==> config.mk <==
export PLATFORM = asap7
export DESIGN_NAME = uart_tx_arbiter
export DESIGN_NICKNAME = d
export VERILOG_FILES = /design/src/rtl/uart_tx_arbiter_pkg.sv /design/src/rtl/uart_tx_arbiter_rr_pick.sv /design/src/rtl/uart_tx_arbiter.sv
export SDC_FILE = /design/constraint.sdc
export NUM_CORES = 1
export LEC_CHECK = 0
export BUFFER_PORTS_ARGS = -buffer_cell BUFx2_ASAP7_75t_R
export CORE_UTILIZATION = 40
export CORNER = WC
export CTS_CLUSTER_DIAMETER = 10
export DETAILED_ROUTE_END_ITERATION = 6
export GPL_ROUTABILITY_DRIVEN = 0
export SKIP_CTS_REPAIR_TIMING = 1
export SLEW_MARGIN = 20
export SYNTH_ARGS = -nofsm -noshare
export SYNTH_HDL_FRONTEND = slang
export SYNTH_SLANG_ARGS = --single-unit
==> constraint.sdc <==
# times in ps, capacitances in fF
create_clock -name clk_i -period 1270 [get_ports clk_i]
set_clock_uncertainty 5 [all_clocks]
set_input_delay 0 -clock clk_i [delete_from_list [all_inputs] [get_ports clk_i]]
set_output_delay 0 -clock clk_i [all_outputs]
set_load 1 [all_outputs]
==> src/rtl/uart_tx_arbiter_pkg.sv <==
// uart_arb_pkg: shared FSM encoding and constants for the uart_tx round-robin arbiter.
// Revision 1.0
`default_nettype none

package uart_arb_pkg;

  localparam int         CH_W       = 4;
  localparam logic [3:0] HDR_NIBBLE = 4'hA;

  typedef enum logic [2:0] {
    ST_IDLE      = 3'd0,
    ST_ARM       = 3'd1,
    ST_START     = 3'd2,
    ST_WAIT_BUSY = 3'd3,
    ST_WAIT_DONE = 3'd4,
    ST_GAP       = 3'd5
  } arb_state_t;

endpackage

`default_nettype wire

==> src/rtl/uart_tx_arbiter_rr_pick.sv <==
// rr_pick: combinational round-robin priority encoder; searches from ptr+1 upward, wrapping.
// Revision 1.0
`default_nettype none

module rr_pick
  import uart_arb_pkg::*;
#(
  parameter int N_REQ = 4
) (
  input  logic [N_REQ-1:0] req,
  input  logic [CH_W-1:0]  ptr,
  output logic [N_REQ-1:0] onehot,
  output logic [CH_W-1:0]  idx,
  output logic             any
);

  logic [N_REQ-1:0] hi;

  always_comb begin
    hi     = '0;
    onehot = '0;
    idx    = '0;
    any    = |req;
    for (int k = 0; k < N_REQ; k++) begin
      hi[k] = req[k] && (k > int'(ptr));
    end
    // Lowest requester above the pointer wins; otherwise wrap to the lowest overall.
    for (int k = N_REQ - 1; k >= 0; k--) begin
      if (hi[k] || (!(|hi) && req[k])) idx = CH_W'(k);
    end
    for (int k = 0; k < N_REQ; k++) begin
      onehot[k] = any && (idx == CH_W'(k));
    end
  end

endmodule

`default_nettype wire

==> src/rtl/uart_tx_arbiter.sv <==
// uart_tx_arbiter: round-robin sharing of one uart_tx among N_REQ byte requesters.
// Optional per-burst channel header frame enabled by UART_TX_ARB_HDR_EN. Revision 1.0
`default_nettype none

module uart_tx_arbiter
  import uart_arb_pkg::*;
#(
  parameter int N_REQ      = 4,
  parameter int MAX_BURST  = 1,
  parameter int GAP_CYCLES = 2,
  parameter int BUSY_TMO   = 8
) (
  input  logic               clk_i,
  input  logic               nreset_i,
  input  logic [N_REQ-1:0]   req_i,
  input  logic [8*N_REQ-1:0] data_i,
  output logic [N_REQ-1:0]   gnt_o,
  output logic [7:0]         tx_data_o,
  output logic               tx_start_o,
  input  logic               tx_busy_i,
  output logic               busy_o,
  output logic [3:0]         cur_ch_o,
  output logic               err_o
);

  localparam logic [15:0] TMO_LIM  = 16'(BUSY_TMO - 2);
  localparam logic [7:0]  GAP_LAST = 8'(GAP_CYCLES - 1);
  localparam logic [7:0]  BURST_MX = 8'(MAX_BURST);

  arb_state_t       state;
  logic [CH_W-1:0]  ptr;
  logic [7:0]       burst;
  logic [7:0]       gap_cnt;
  logic [15:0]      tmo_cnt;

  logic [N_REQ-1:0] w_pick_oh;
  logic [CH_W-1:0]  w_pick_idx;
  logic             w_pick_any;
  logic [7:0]       w_pick_byte;
  logic [N_REQ-1:0] w_cur_oh;
  logic             w_cur_req;
  logic [7:0]       w_cur_byte;
  logic             w_gap_done;
  logic             w_continue;

`ifdef UART_TX_ARB_HDR_EN
  logic             hdr_phase;
`endif

  rr_pick #(.N_REQ(N_REQ)) u_rr_pick (
    .req    (req_i),
    .ptr    (ptr),
    .onehot (w_pick_oh),
    .idx    (w_pick_idx),
    .any    (w_pick_any)
  );

  always_comb begin
    w_pick_byte = '0;
    w_cur_byte  = '0;
    w_cur_oh    = '0;
    for (int k = 0; k < N_REQ; k++) begin
      if (w_pick_idx == CH_W'(k)) w_pick_byte = data_i[8*k +: 8];
      if (cur_ch_o == CH_W'(k)) begin
        w_cur_byte  = data_i[8*k +: 8];
        w_cur_oh[k] = 1'b1;
      end
    end
    w_cur_req  = |(req_i & w_cur_oh);
    w_gap_done = ((state == ST_WAIT_DONE) && !tx_busy_i && (GAP_CYCLES == 0)) ||
                 ((state == ST_GAP) && (gap_cnt == GAP_LAST));
`ifdef UART_TX_ARB_HDR_EN
    // After a header the first data byte is always fetched, independent of burst count.
    w_continue = w_cur_req && (hdr_phase || (burst < BURST_MX));
`else
    w_continue = w_cur_req && (burst < BURST_MX);
`endif
  end

  assign busy_o = (state != ST_IDLE);

  always_ff @(posedge clk_i or negedge nreset_i) begin
    if (!nreset_i) begin
      state      <= ST_IDLE;
      ptr        <= CH_W'(N_REQ - 1);
      burst      <= '0;
      gap_cnt    <= '0;
      tmo_cnt    <= '0;
      gnt_o      <= '0;
      tx_data_o  <= '0;
      tx_start_o <= 1'b0;
      cur_ch_o   <= '0;
      err_o      <= 1'b0;
`ifdef UART_TX_ARB_HDR_EN
      hdr_phase  <= 1'b0;
`endif
    end else begin
      gnt_o      <= '0;
      tx_start_o <= 1'b0;
      err_o      <= 1'b0;
      case (state)
        ST_IDLE: begin
          if (w_pick_any) begin
            ptr      <= w_pick_idx;
            cur_ch_o <= w_pick_idx;
            burst    <= 8'd1;
            state    <= ST_ARM;
`ifdef UART_TX_ARB_HDR_EN
            tx_data_o <= {HDR_NIBBLE, w_pick_idx};
            hdr_phase <= 1'b1;
`else
            tx_data_o <= w_pick_byte;
            gnt_o     <= w_pick_oh;
`endif
          end
        end
        ST_ARM: state <= ST_START;
        ST_START: begin
          tx_start_o <= 1'b1;
          tmo_cnt    <= '0;
          state      <= ST_WAIT_BUSY;
        end
        ST_WAIT_BUSY: begin
          if (tx_busy_i) begin
            state <= ST_WAIT_DONE;
          end else if (tmo_cnt == TMO_LIM) begin
            err_o <= 1'b1;
            state <= ST_IDLE;
          end else begin
            tmo_cnt <= tmo_cnt + 16'd1;
          end
        end
        ST_WAIT_DONE: begin
          if (!tx_busy_i && (GAP_CYCLES != 0)) begin
            gap_cnt <= '0;
            state   <= ST_GAP;
          end
        end
        ST_GAP: begin
          if (!w_gap_done) gap_cnt <= gap_cnt + 8'd1;
        end
        default: state <= ST_IDLE;
      endcase

      // Shared end-of-gap decision; also reached straight from WAIT_DONE when there is no gap.
      if (w_gap_done) begin
        if (w_continue) begin
          tx_data_o <= w_cur_byte;
          gnt_o     <= w_cur_oh;
          state     <= ST_ARM;
`ifdef UART_TX_ARB_HDR_EN
          burst     <= hdr_phase ? 8'd1 : burst + 8'd1;
          hdr_phase <= 1'b0;
`else
          burst     <= burst + 8'd1;
`endif
        end else begin
          state <= ST_IDLE;
        end
      end
    end
  end

endmodule

`default_nettype wire
==> run metrics, run 1 <==
status completed; RSZ-0062 raised after global routing false; Filler cells 706; CP dominant cell by count BUFx2; post-synth top area share 37.4%; max-slew violation count 0; top area cells in the synthesized netlist DFFASRHQNx1, AO21x1, OA211x2, NAND2x1, OR3x1; worst-path cell chain INVx1 > AND3x1 > OA211x2 > AOI22x1 > BUFx2 > AO21x1 > BUFx2 > NAND3x1 > BUFx2; via-per-instance ratio 6.68; Worst-Skew Late Latency 84 ps; total grt overflow 0; routed len/inst 1.81 µm; final wirelength 1090 µm; Top delay family on crit path compound AO/OA/AOI/OAI gates; Post-Layout Cell Count 601; minimum clock period 586 ps; Final Util 47.6%; FMAX 1710 MHz; number of global-route vias before repair 3,685; # diodes 0; commonest non-fill, non-tap cell in the layout BUFx2; Cell variety after synth 39; CP Depth 9; Placeable Area 131 µm²; Starting Density 41.0%; Residual DRC 0; Post-Syn Area 53.7 µm²; die area 185 µm²; drt pass-1 iters 3; Most Crowded Layer GR M2; grt M2 use 16.5%; Setup CP Type register to register; async set-reset flop share out of synthesis 100%; Setup Viol. Count Final 0; Critical Path Max Stage Delay 146 ps; Worst setup EP type register; dominant cell type by area after synthesis DFFASRHQNx1; CP startpoint kind register; CTS buffer count 5; Mapped Cells 410; register bit total from synthesis 53; CP Max Fanout 23; vias post-DR 4,015; dominant synthesized flop cell DFFASRHQNx1; most frequent cells in the layout BUFx2, INVx1, DFFASRHQNx1, TIEHIx1, AO21x1; WP data required 1322 ps; Design Power 0.165 mW; Placed Cells 570; hpwl dp 805 µm; Area Growth Syn to Fin 16.1%; Clk Tree Root Cell BUFx4; TritonCTS clock tree built; arrival time at the worst endpoint 638 ps; Sink Count 53; slew margin rel. 24.6%; antenna-violating nets left 0; Hold Vio Cnt, Final 0; Chip Height 13.6 µm; final setup TNS 0 ps; crit path buf inv count 4; I/O pin cnt 58; Synth Area per Inst 0.131 µm²; row count 42; gr usage total 7.40%; Worst Reg2Reg Path Length in Cells 9; Die W 13.6 µm; Max stage delay cell, worst path DFFASRHQNx1; Lkg Pwr 597 nW; pin count of the biggest net entering global routing 39; WHS Path Cells 6; 1st-iter DRT viols 114; measured slew at the worst slew-check pin 241 ps; YS warnings 1; post-route clock period utilization 46.1%; Final Worst Setup Slack 684 ps; port buffer count 55; clk slew on worst S/H paths 41 ps; Max-cap violations 0; # nets final 557; clk buf depth 2; first-pass GRT wire length 1760 µm; layout cell share with drive strength beyond 1 31.3%; GR Layer Usage M4 2.83%; M3 Use GR 15.1%; register area share after synthesis 37.4%; Power Dens Cells 2650 nW/µm²; H-tree Lvls 2; dpl ws 726 ps; worst vdd ir 0.868 mV; hold crit path type primary input to register
==> per-layer routing <==
| metal | wire length, µm | vias to the layer above |
|---|---|---|
| M4 | 109 | 24 |
| M5 | 20 | 0 |
| M1 | - | 1576 |
| M3 | 542 | 211 |
| M2 | 412 | 2204 |
| M6 | 0 | 0 |
| M7 | 0 | - |
==> cell usage after synthesis, types with 4 or more instances <==
library cell	number
OR4x1	8
AOI211x1	4
BUFx2	24
NOR2x1	17
AO31x2	4
AOI22x1	4
AND2x2	10
AND4x1	9
OA21x2	11
OR5x1	4
NAND2x1	27
OR2x2	7
OA211x2	26
OR3x1	27
XOR2x2	4
BUFx3	6
AO22x1	5
AO21x1	37
AND3x1	17
DFFASRHQNx1	53
NAND3x1	7
OAI21x1	19
INVx1	53
==> power breakdown <==
group	internal, mW	total (mW)	switching (mW)
clock	0.00820	0.0196	0.0114
sequential	0.0406	0.0521	0.0114
combinational	0.0462	0.0933	0.0466
total	0.0950	0.165	0.0693
==> path summary, 6_finish.rpt <==
| kind | from | end | slack (ps) |
|---|---|---|---|
| worst min-delay path | data_i[11] | tx_data_o[3] | 2 |
| max in group asynchronous | nreset_i | ptr[1] | 1165 |
| worst max-delay path | ptr[1] | tx_data_o[2] | 684 |
| worst min register to register | burst[7] | burst[7] | 81 |
| worst max register to register | ptr[1] | tx_data_o[2] | 684 |
| min in group asynchronous | nreset_i | tx_start_o | 8 |
==> area by class of cell <==
type | count | area (µm²) | area share, %
clock buffers | 6 | 0.714 | 1.15
inverters | 56 | 2.49 | 4.00
multi-input cells | 265 | 28.2 | 45.3
flip-flops and latches | 53 | 20.1 | 32.2
well taps | 84 | 2.45 | 3.93
tie cells | 55 | 2.41 | 3.86
repair buffers | 82 | 5.98 | 9.58
==> sequential cells by signal, summed over array words and instances (netlist names), 2 cells and up <==
name / flops
gnt_o: 4
tx_data_o: 8
tmo_cnt: 16
gap_cnt: 8
state: 3
ptr: 2
burst: 8
cur_ch_o: 2
==> worst min-delay path, cell delays in order <==
cell and delay [ps]:
BUFx2 23, INVx1 13, AO21x1 22, AO21x1 24, BUFx2 24, NAND2x1 13
==> per-stage QoR <==
step | hold WS, ps | cell area, µm²
final | 1.66 | 62.4
after global routing | 1.83 | 62.4
after CTS | -56.0 | 60.6
after detailed placement | 45.6 | 59.8
after global placement | 45.3 | 59.8
after floorplan | -47.8 | 56.1
==> cell families after synthesis <==
logic type | Yosys count | share of synthesized area (%)
buffers and inverters | 90 | 9.90
AOI/OAI and AO/OA | 122 | 26.5
DFF | 53 | 37.4
and+or+nand+nor | 138 | 24.5
other | 2 | 0.163
xor gates and xnor gates | 5 | 1.49
Note: power is estimated with default switching activity, not from simulation.
==> run 2: changes to the inputs <==
==> constraint.sdc (replaced) <==
# times in ps, capacitances in fF
create_clock -name clk_i -period 560 [get_ports clk_i]
set_clock_uncertainty 5 [all_clocks]
set_input_delay 0 -clock clk_i [delete_from_list [all_inputs] [get_ports clk_i]]
set_output_delay 0 -clock clk_i [all_outputs]
set_load 1 [all_outputs]
==> run 2 against run 1 <==
Effect of this change:
- global-route usage down 0.086 points
- critical path type unchanged
- the run now ends with negative hold slack unresolved
- largest power group unchanged
- clock-buffer cell count up 1
- largest cell class unchanged
- sequential share of layout area down 0.36 points
- non-clock buffer count up 8
==> run metrics, run 2 (synthesis gave the netlist of run 1 again) <==
status complete, but fails checks; failing checks negative hold slack; critical path capture point tx_data_o[7]; Worst-Skew Late Latency 86 ps (about the same); Hold Vio Cnt, Final 13 (+13); flop-to-flop setup slack 23 ps (-661 ps); Placement Cell Area 60.4 µm² (+1.0%); CP startpoint kind register; Clk Tree Root Cell BUFx4; first-pass GRT wire length 1750 µm (-0.74%); TritonCTS clock tree built; Critical R2R Capture tx_data_o[7]; Setup Viol. Count Final 0 (unchanged); # diodes 0 (unchanged); hold crit path type primary input to asynchronous set/reset pin; hpwl dp 796 µm (-1.2%); number of global-route vias before repair 3,685 (unchanged); slew margin rel. 29.1% (+4.4 points); Setup CP Type register to register; total grt overflow 0 (unchanged); # nets final 565 (+1.4%); CP Max Fanout 23 (unchanged); 1st-iter DRT viols 65 (-43%); R2R Path Start ptr[1]; routed len/inst 1.78 µm (-1.2%); final wirelength 1090 µm (+0.46%); Residual DRC 0 (unchanged); die area 185 µm² (unchanged); clk buf depth 2 (unchanged); Sink Count 53 (unchanged); Setup crit start ptr[1]; most frequent cells in the layout BUFx2, INVx1, DFFASRHQNx1, TIEHIx1, AO21x1; max FFs per register 16 (unchanged); minimum clock period 537 ps (-49.3 ps); via-per-instance ratio 6.61 (-1.1%); Hold Slack -3.72 ps (-5.39 ps); FMAX 1860 MHz (+9.2%); arrival time at the worst endpoint 589 ps (-49 ps); Power Dens Cells 6010 nW/µm² (+130%); drt pass-1 iters 4 (+1); CTS buffer count 5 (unchanged); Lkg Pwr 607 nW (+1.6%); vias post-DR 4,038 (+0.57%); Biggest register tmo_cnt; gr usage total 7.32% (-0.086 points); RSZ-0062 raised after global routing false; Placeable Area 131 µm² (unchanged); design area 63.1 µm² (+1.1%); Area Growth Syn to Fin 17.4%; Die W 13.6 µm (unchanged); final setup TNS 0 ps (unchanged); commonest non-fill, non-tap cell in the layout BUFx2; Worst setup EP type register; clk slew on worst S/H paths 44 ps (+3 ps); pin count of the biggest net entering global routing 36 (-7.7%); measured slew at the worst slew-check pin 227 ps (-14.2 ps); WP data required 612 ps (-710 ps); Starting Density 41.0% (unchanged); port buffer count 55 (unchanged); row count 42 (unchanged); post-route clock period utilization 95.8% (+50 points); layout cell share with drive strength beyond 1 32.6% (+1.3 points); I/O pin cnt 58 (unchanged); Design Power 0.379 mW (+130%); worst vdd ir 2.03 mV (+130%); Worst Reg2Reg Path Length in Cells 8 (-1); Chip Height 13.6 µm (unchanged); Max-cap violations 0 (unchanged); H-tree Lvls 2 (unchanged); max-slew violation count 0 (unchanged); antenna-violating nets left 0 (unchanged)
run 2: cell types whose count changed in the layout (fill, tap and decap cells not counted), sizes merged:
cell,before,now
BUF,88,97
INV,56,57
run 2: stage by stage:
stage | std cells | utilization, % | setup WS, ps
after global placement | 578 | 46.1 | 73.5
after detailed placement | 578 | 46.1 | 70.4
final | 611 | 48.1 | 23.4
after CTS | 586 | 46.8 | 61.5
after global routing | 611 | 48.1 | 3.13
after floorplan | 463 | - | 88.1
run 2: worst min-delay path by stage:
| stage | from | end | slack [ps] | depth (start not counted) |
|---|---|---|---|---|
| global route | data_i[14] | tx_data_o[6] | 0.6 | 6 |
| CTS | nreset_i | gap_cnt[7] | -62 | 1 |
| detailed placement | nreset_i | gap_cnt[3] | 40 | 1 |
| finish | nreset_i | tx_data_o[0] | -4 | 4 |
| floorplan | nreset_i | ptr[0] | -48 | 0 |
| global placement | nreset_i | gap_cnt[3] | 39 | 1 |
run 2: worst max-delay path, stage by stage, from the launching register on:
cell and delay [ps]:
DFFASRHQNx1 127, INVx1 42, AND3x1 44, OA211x2 117, AOI22x1 43, BUFx2 41
AO21x1 35, NAND3x1 19, BUFx2 30
run 2: power breakdown:
| part | leakage, nW | switching (mW) | total, mW | internal (mW) |
|---|---|---|---|---|
| clock | 13.6 | 0.0268 | 0.0461 | 0.0193 |
| sequential | 108 | 0.0183 | 0.110 | 0.0920 |
| combinational | 486 | 0.114 | 0.223 | 0.108 |
| total | 607 | 0.159 | 0.379 | 0.219 |
run 2: area by class of cell:
class / count / area (µm²)
clock buffers: 7 / 0.758
clock inverters: 1 / 0.0729
fillers: 731 / 68.0
inverters: 56 / 2.49
multi-input cells: 265 / 28.2
flip-flops and latches: 53 / 20.1
well taps: 84 / 2.45
tie cells: 55 / 2.41
repair buffers: 90 / 6.58
run 2: routing by layer:
layer / vias up / GRT usage, % / wire length (µm)
M7: - / 0 / 0
M6: 0 / 0 / 0
M5: 0 / 1.77 / 25
M4: 21 / 2.86 / 99
M3: 197 / 14.9 / 539
M2: 2226 / 16.1 / 426
M1: 1594 / - / -
==> run 3: changes to the inputs <==
--- a/config.mk
+++ b/config.mk
@@ -6,8 +6,10 @@
 export NUM_CORES = 1
 export LEC_CHECK = 0
 export BUFFER_PORTS_ARGS = -buffer_cell BUFx2_ASAP7_75t_R
+export CAP_MARGIN = 20
 export CORE_UTILIZATION = 40
 export CORNER = WC
+export CTS_BUF_LIST = BUFx8_ASAP7_75t_R
 export CTS_CLUSTER_DIAMETER = 10
 export DETAILED_ROUTE_END_ITERATION = 6
 export GPL_ROUTABILITY_DRIVEN = 0
==> constraint.sdc (replaced) <==
# times in ps, capacitances in fF
create_clock -name clk_i -period 691 [get_ports clk_i]
set_clock_uncertainty 5 [all_clocks]
set_input_delay 0 -clock clk_i [delete_from_list [all_inputs] [get_ports clk_i]]
set_output_delay 0 -clock clk_i [all_outputs]
set_load 1 [all_outputs]
==> run 3 against run 2 <==
Effect of this change:
- the flow now finishes without violations
- global-route usage grew 0.073 points
- non-clock buffer count is 17 lower
- via count fell by 0.67%
- sequential share of layout area up 0.45 points
- flip-flop and latch count did not move
- largest cell class unchanged
- clock-buffer cell count fell by 1
- sequential power fell by 15%
- critical path depth is 2 lower
- total power decreased by 18%
- routed wire length up 1.6%
- die area did not move
==> run metrics, run 3 (synthesis gave the netlist of run 1 again) <==
row count 42 (unchanged); first-pass GRT wire length 1740 µm (-0.63%); Worst setup EP type register; hpwl dp 790 µm (-0.78%); Setup Viol. Count Final 0 (unchanged); CTS buffer count 5 (unchanged); worst-path cell chain AND2x4 > OR3x1 > OA211x2 > AO22x1 > OA211x2 > OR3x1; hold crit path type primary input to register; final setup TNS 0 ps (unchanged); Placed Cells 572 (-1.0%); Biggest register tmo_cnt; max FFs per register 16 (unchanged); worst vdd ir 1.40 mV (-31%); port buffer count 55 (unchanged); Residual DRC 0 (unchanged); clk slew on worst S/H paths 28 ps (-16 ps); status completed; Power Dens Cells 5010 nW/µm² (-17%); Chip Height 13.6 µm (unchanged); Sink Count 53 (unchanged); slew margin rel. 36.7% (+7.6 points); antenna-violating nets left 0 (unchanged); I/O pin cnt 58 (unchanged); minimum clock period 540 ps (+3.04 ps); pin count of the biggest net entering global routing 29 (-19%); Max stage delay cell, worst path DFFASRHQNx1; CP startpoint kind register; # diodes 0 (unchanged); Setup crit start ptr[0]; Area Growth Syn to Fin 15.8%; arrival time at the worst endpoint 600 ps (+11 ps); final wirelength 1110 µm (+1.6%); hold wc startpoint tx_busy_i; Lkg Pwr 598 nW (-1.5%); Clk Tree Root Cell BUFx8; total grt overflow 0 (unchanged); R2R Path Start ptr[0]; max-slew violation count 0 (unchanged); WP data required 752 ps (+139 ps); Worst-Skew Late Latency 72 ps (-14 ps); crit path buf inv count 0 (-3); H-tree Lvls 2 (unchanged); most frequent cells in the layout BUFx2, INVx1, DFFASRHQNx1, TIEHIx1, AO21x1; Top delay family on crit path compound AO/OA/AOI/OAI gates; number of global-route vias before repair 3,562 (-3.3%); clk buf depth 2 (unchanged); Starting Density 41.0% (unchanged); via-per-instance ratio 6.75 (+2.2%); post-route clock period utilization 78.1% (-18 points); die area 185 µm² (unchanged); Setup CP Type register to register; Die W 13.6 µm (unchanged); Hold Vio Cnt, Final 0 (-13); RSZ-0062 raised after global routing false; TritonCTS clock tree built; Placeable Area 131 µm² (unchanged); commonest non-fill, non-tap cell in the layout BUFx2; Max-cap violations 0 (unchanged); 1st-iter DRT viols 113 (+74%); CP Max Fanout 23 (unchanged); Critical Path Max Stage Delay 135 ps (+8 ps); measured slew at the worst slew-check pin 203 ps (-24.3 ps); vias post-DR 4,011 (-0.67%); gr usage total 7.39% (+0.073 points); FMAX 1850 MHz (-0.56%); routed len/inst 1.86 µm (+4.5%); layout cell share with drive strength beyond 1 30.4% (-2.2 points); # nets final 548 (-3.0%); drt pass-1 iters 3 (-1); Post-Layout Cell Count 594 (-2.8%)
[run 3: cell count changes in the layout (fill, tap and decap cells not counted)]
cell,before,now
BUFx3,1,0
BUFx8,1,6
INVx4,0,1
BUFx2,90,73
BUFx4,5,0
[run 3: tightest hold or removal path: cells and delay by family]
kind          cells  cell delay, ps
simple gates      2              57
buf+inv           2              48
[run 3: routing by layer]
metal	share of wire, %	vias to the layer above	track usage [%]	routed length, µm
M2	40	2227	16.3	448
M1	-	1560	-	-
M6	0	0	0	0
M7	0	-	0	0
M4	9.1	21	3.01	101
M3	48	203	14.8	531
M5	2.3	0	2.02	25
[run 3: final timing paths]
kind	to	slack [ps]	depth (start not counted)
worst max-delay path	tx_data_o[5]	151	6
worst min-delay path	err_o	5	4
worst max register to register	tx_data_o[5]	151	6
worst min register to register	burst[5]	81	1
max in group asynchronous	gnt_o[2]	579	5
min in group asynchronous	ptr[1]	15	5
[run 3: where the power goes]
part           switching [mW]  internal, mW
registers              0.0189        0.0750
clock network          0.0242        0.0242
logic                  0.0874        0.0812
[run 3: metrics by stage]
step | util (%) | hold WS, ps | instance area, µm² | power (mW) | worst slack (ps)
finish | 47.5 | 5.16 | 62.2 | 0.312 | 151
global route | 47.5 | 5.46 | 62.2 | 0.326 | 140
CTS | 46.7 | -38.1 | 61.2 | 0.310 | 155
detailed placement | 45.8 | 46.2 | 60.0 | 0.262 | 156
global placement | 45.8 | 45.0 | 60.0 | 0.260 | 166
floorplan | - | -47.8 | 56.1 | 0.241 | 219
[run 3: cell type report]
type	instances	area (µm²)
tie	55	2.41
timing repair buffer	73	5.32
tap	84	2.45
inverter	56	2.49
clock buffer	6	1.05
multi-input combinational	265	28.2
clock inverter	2	0.160
sequential	53	20.1
fill	725	68.8
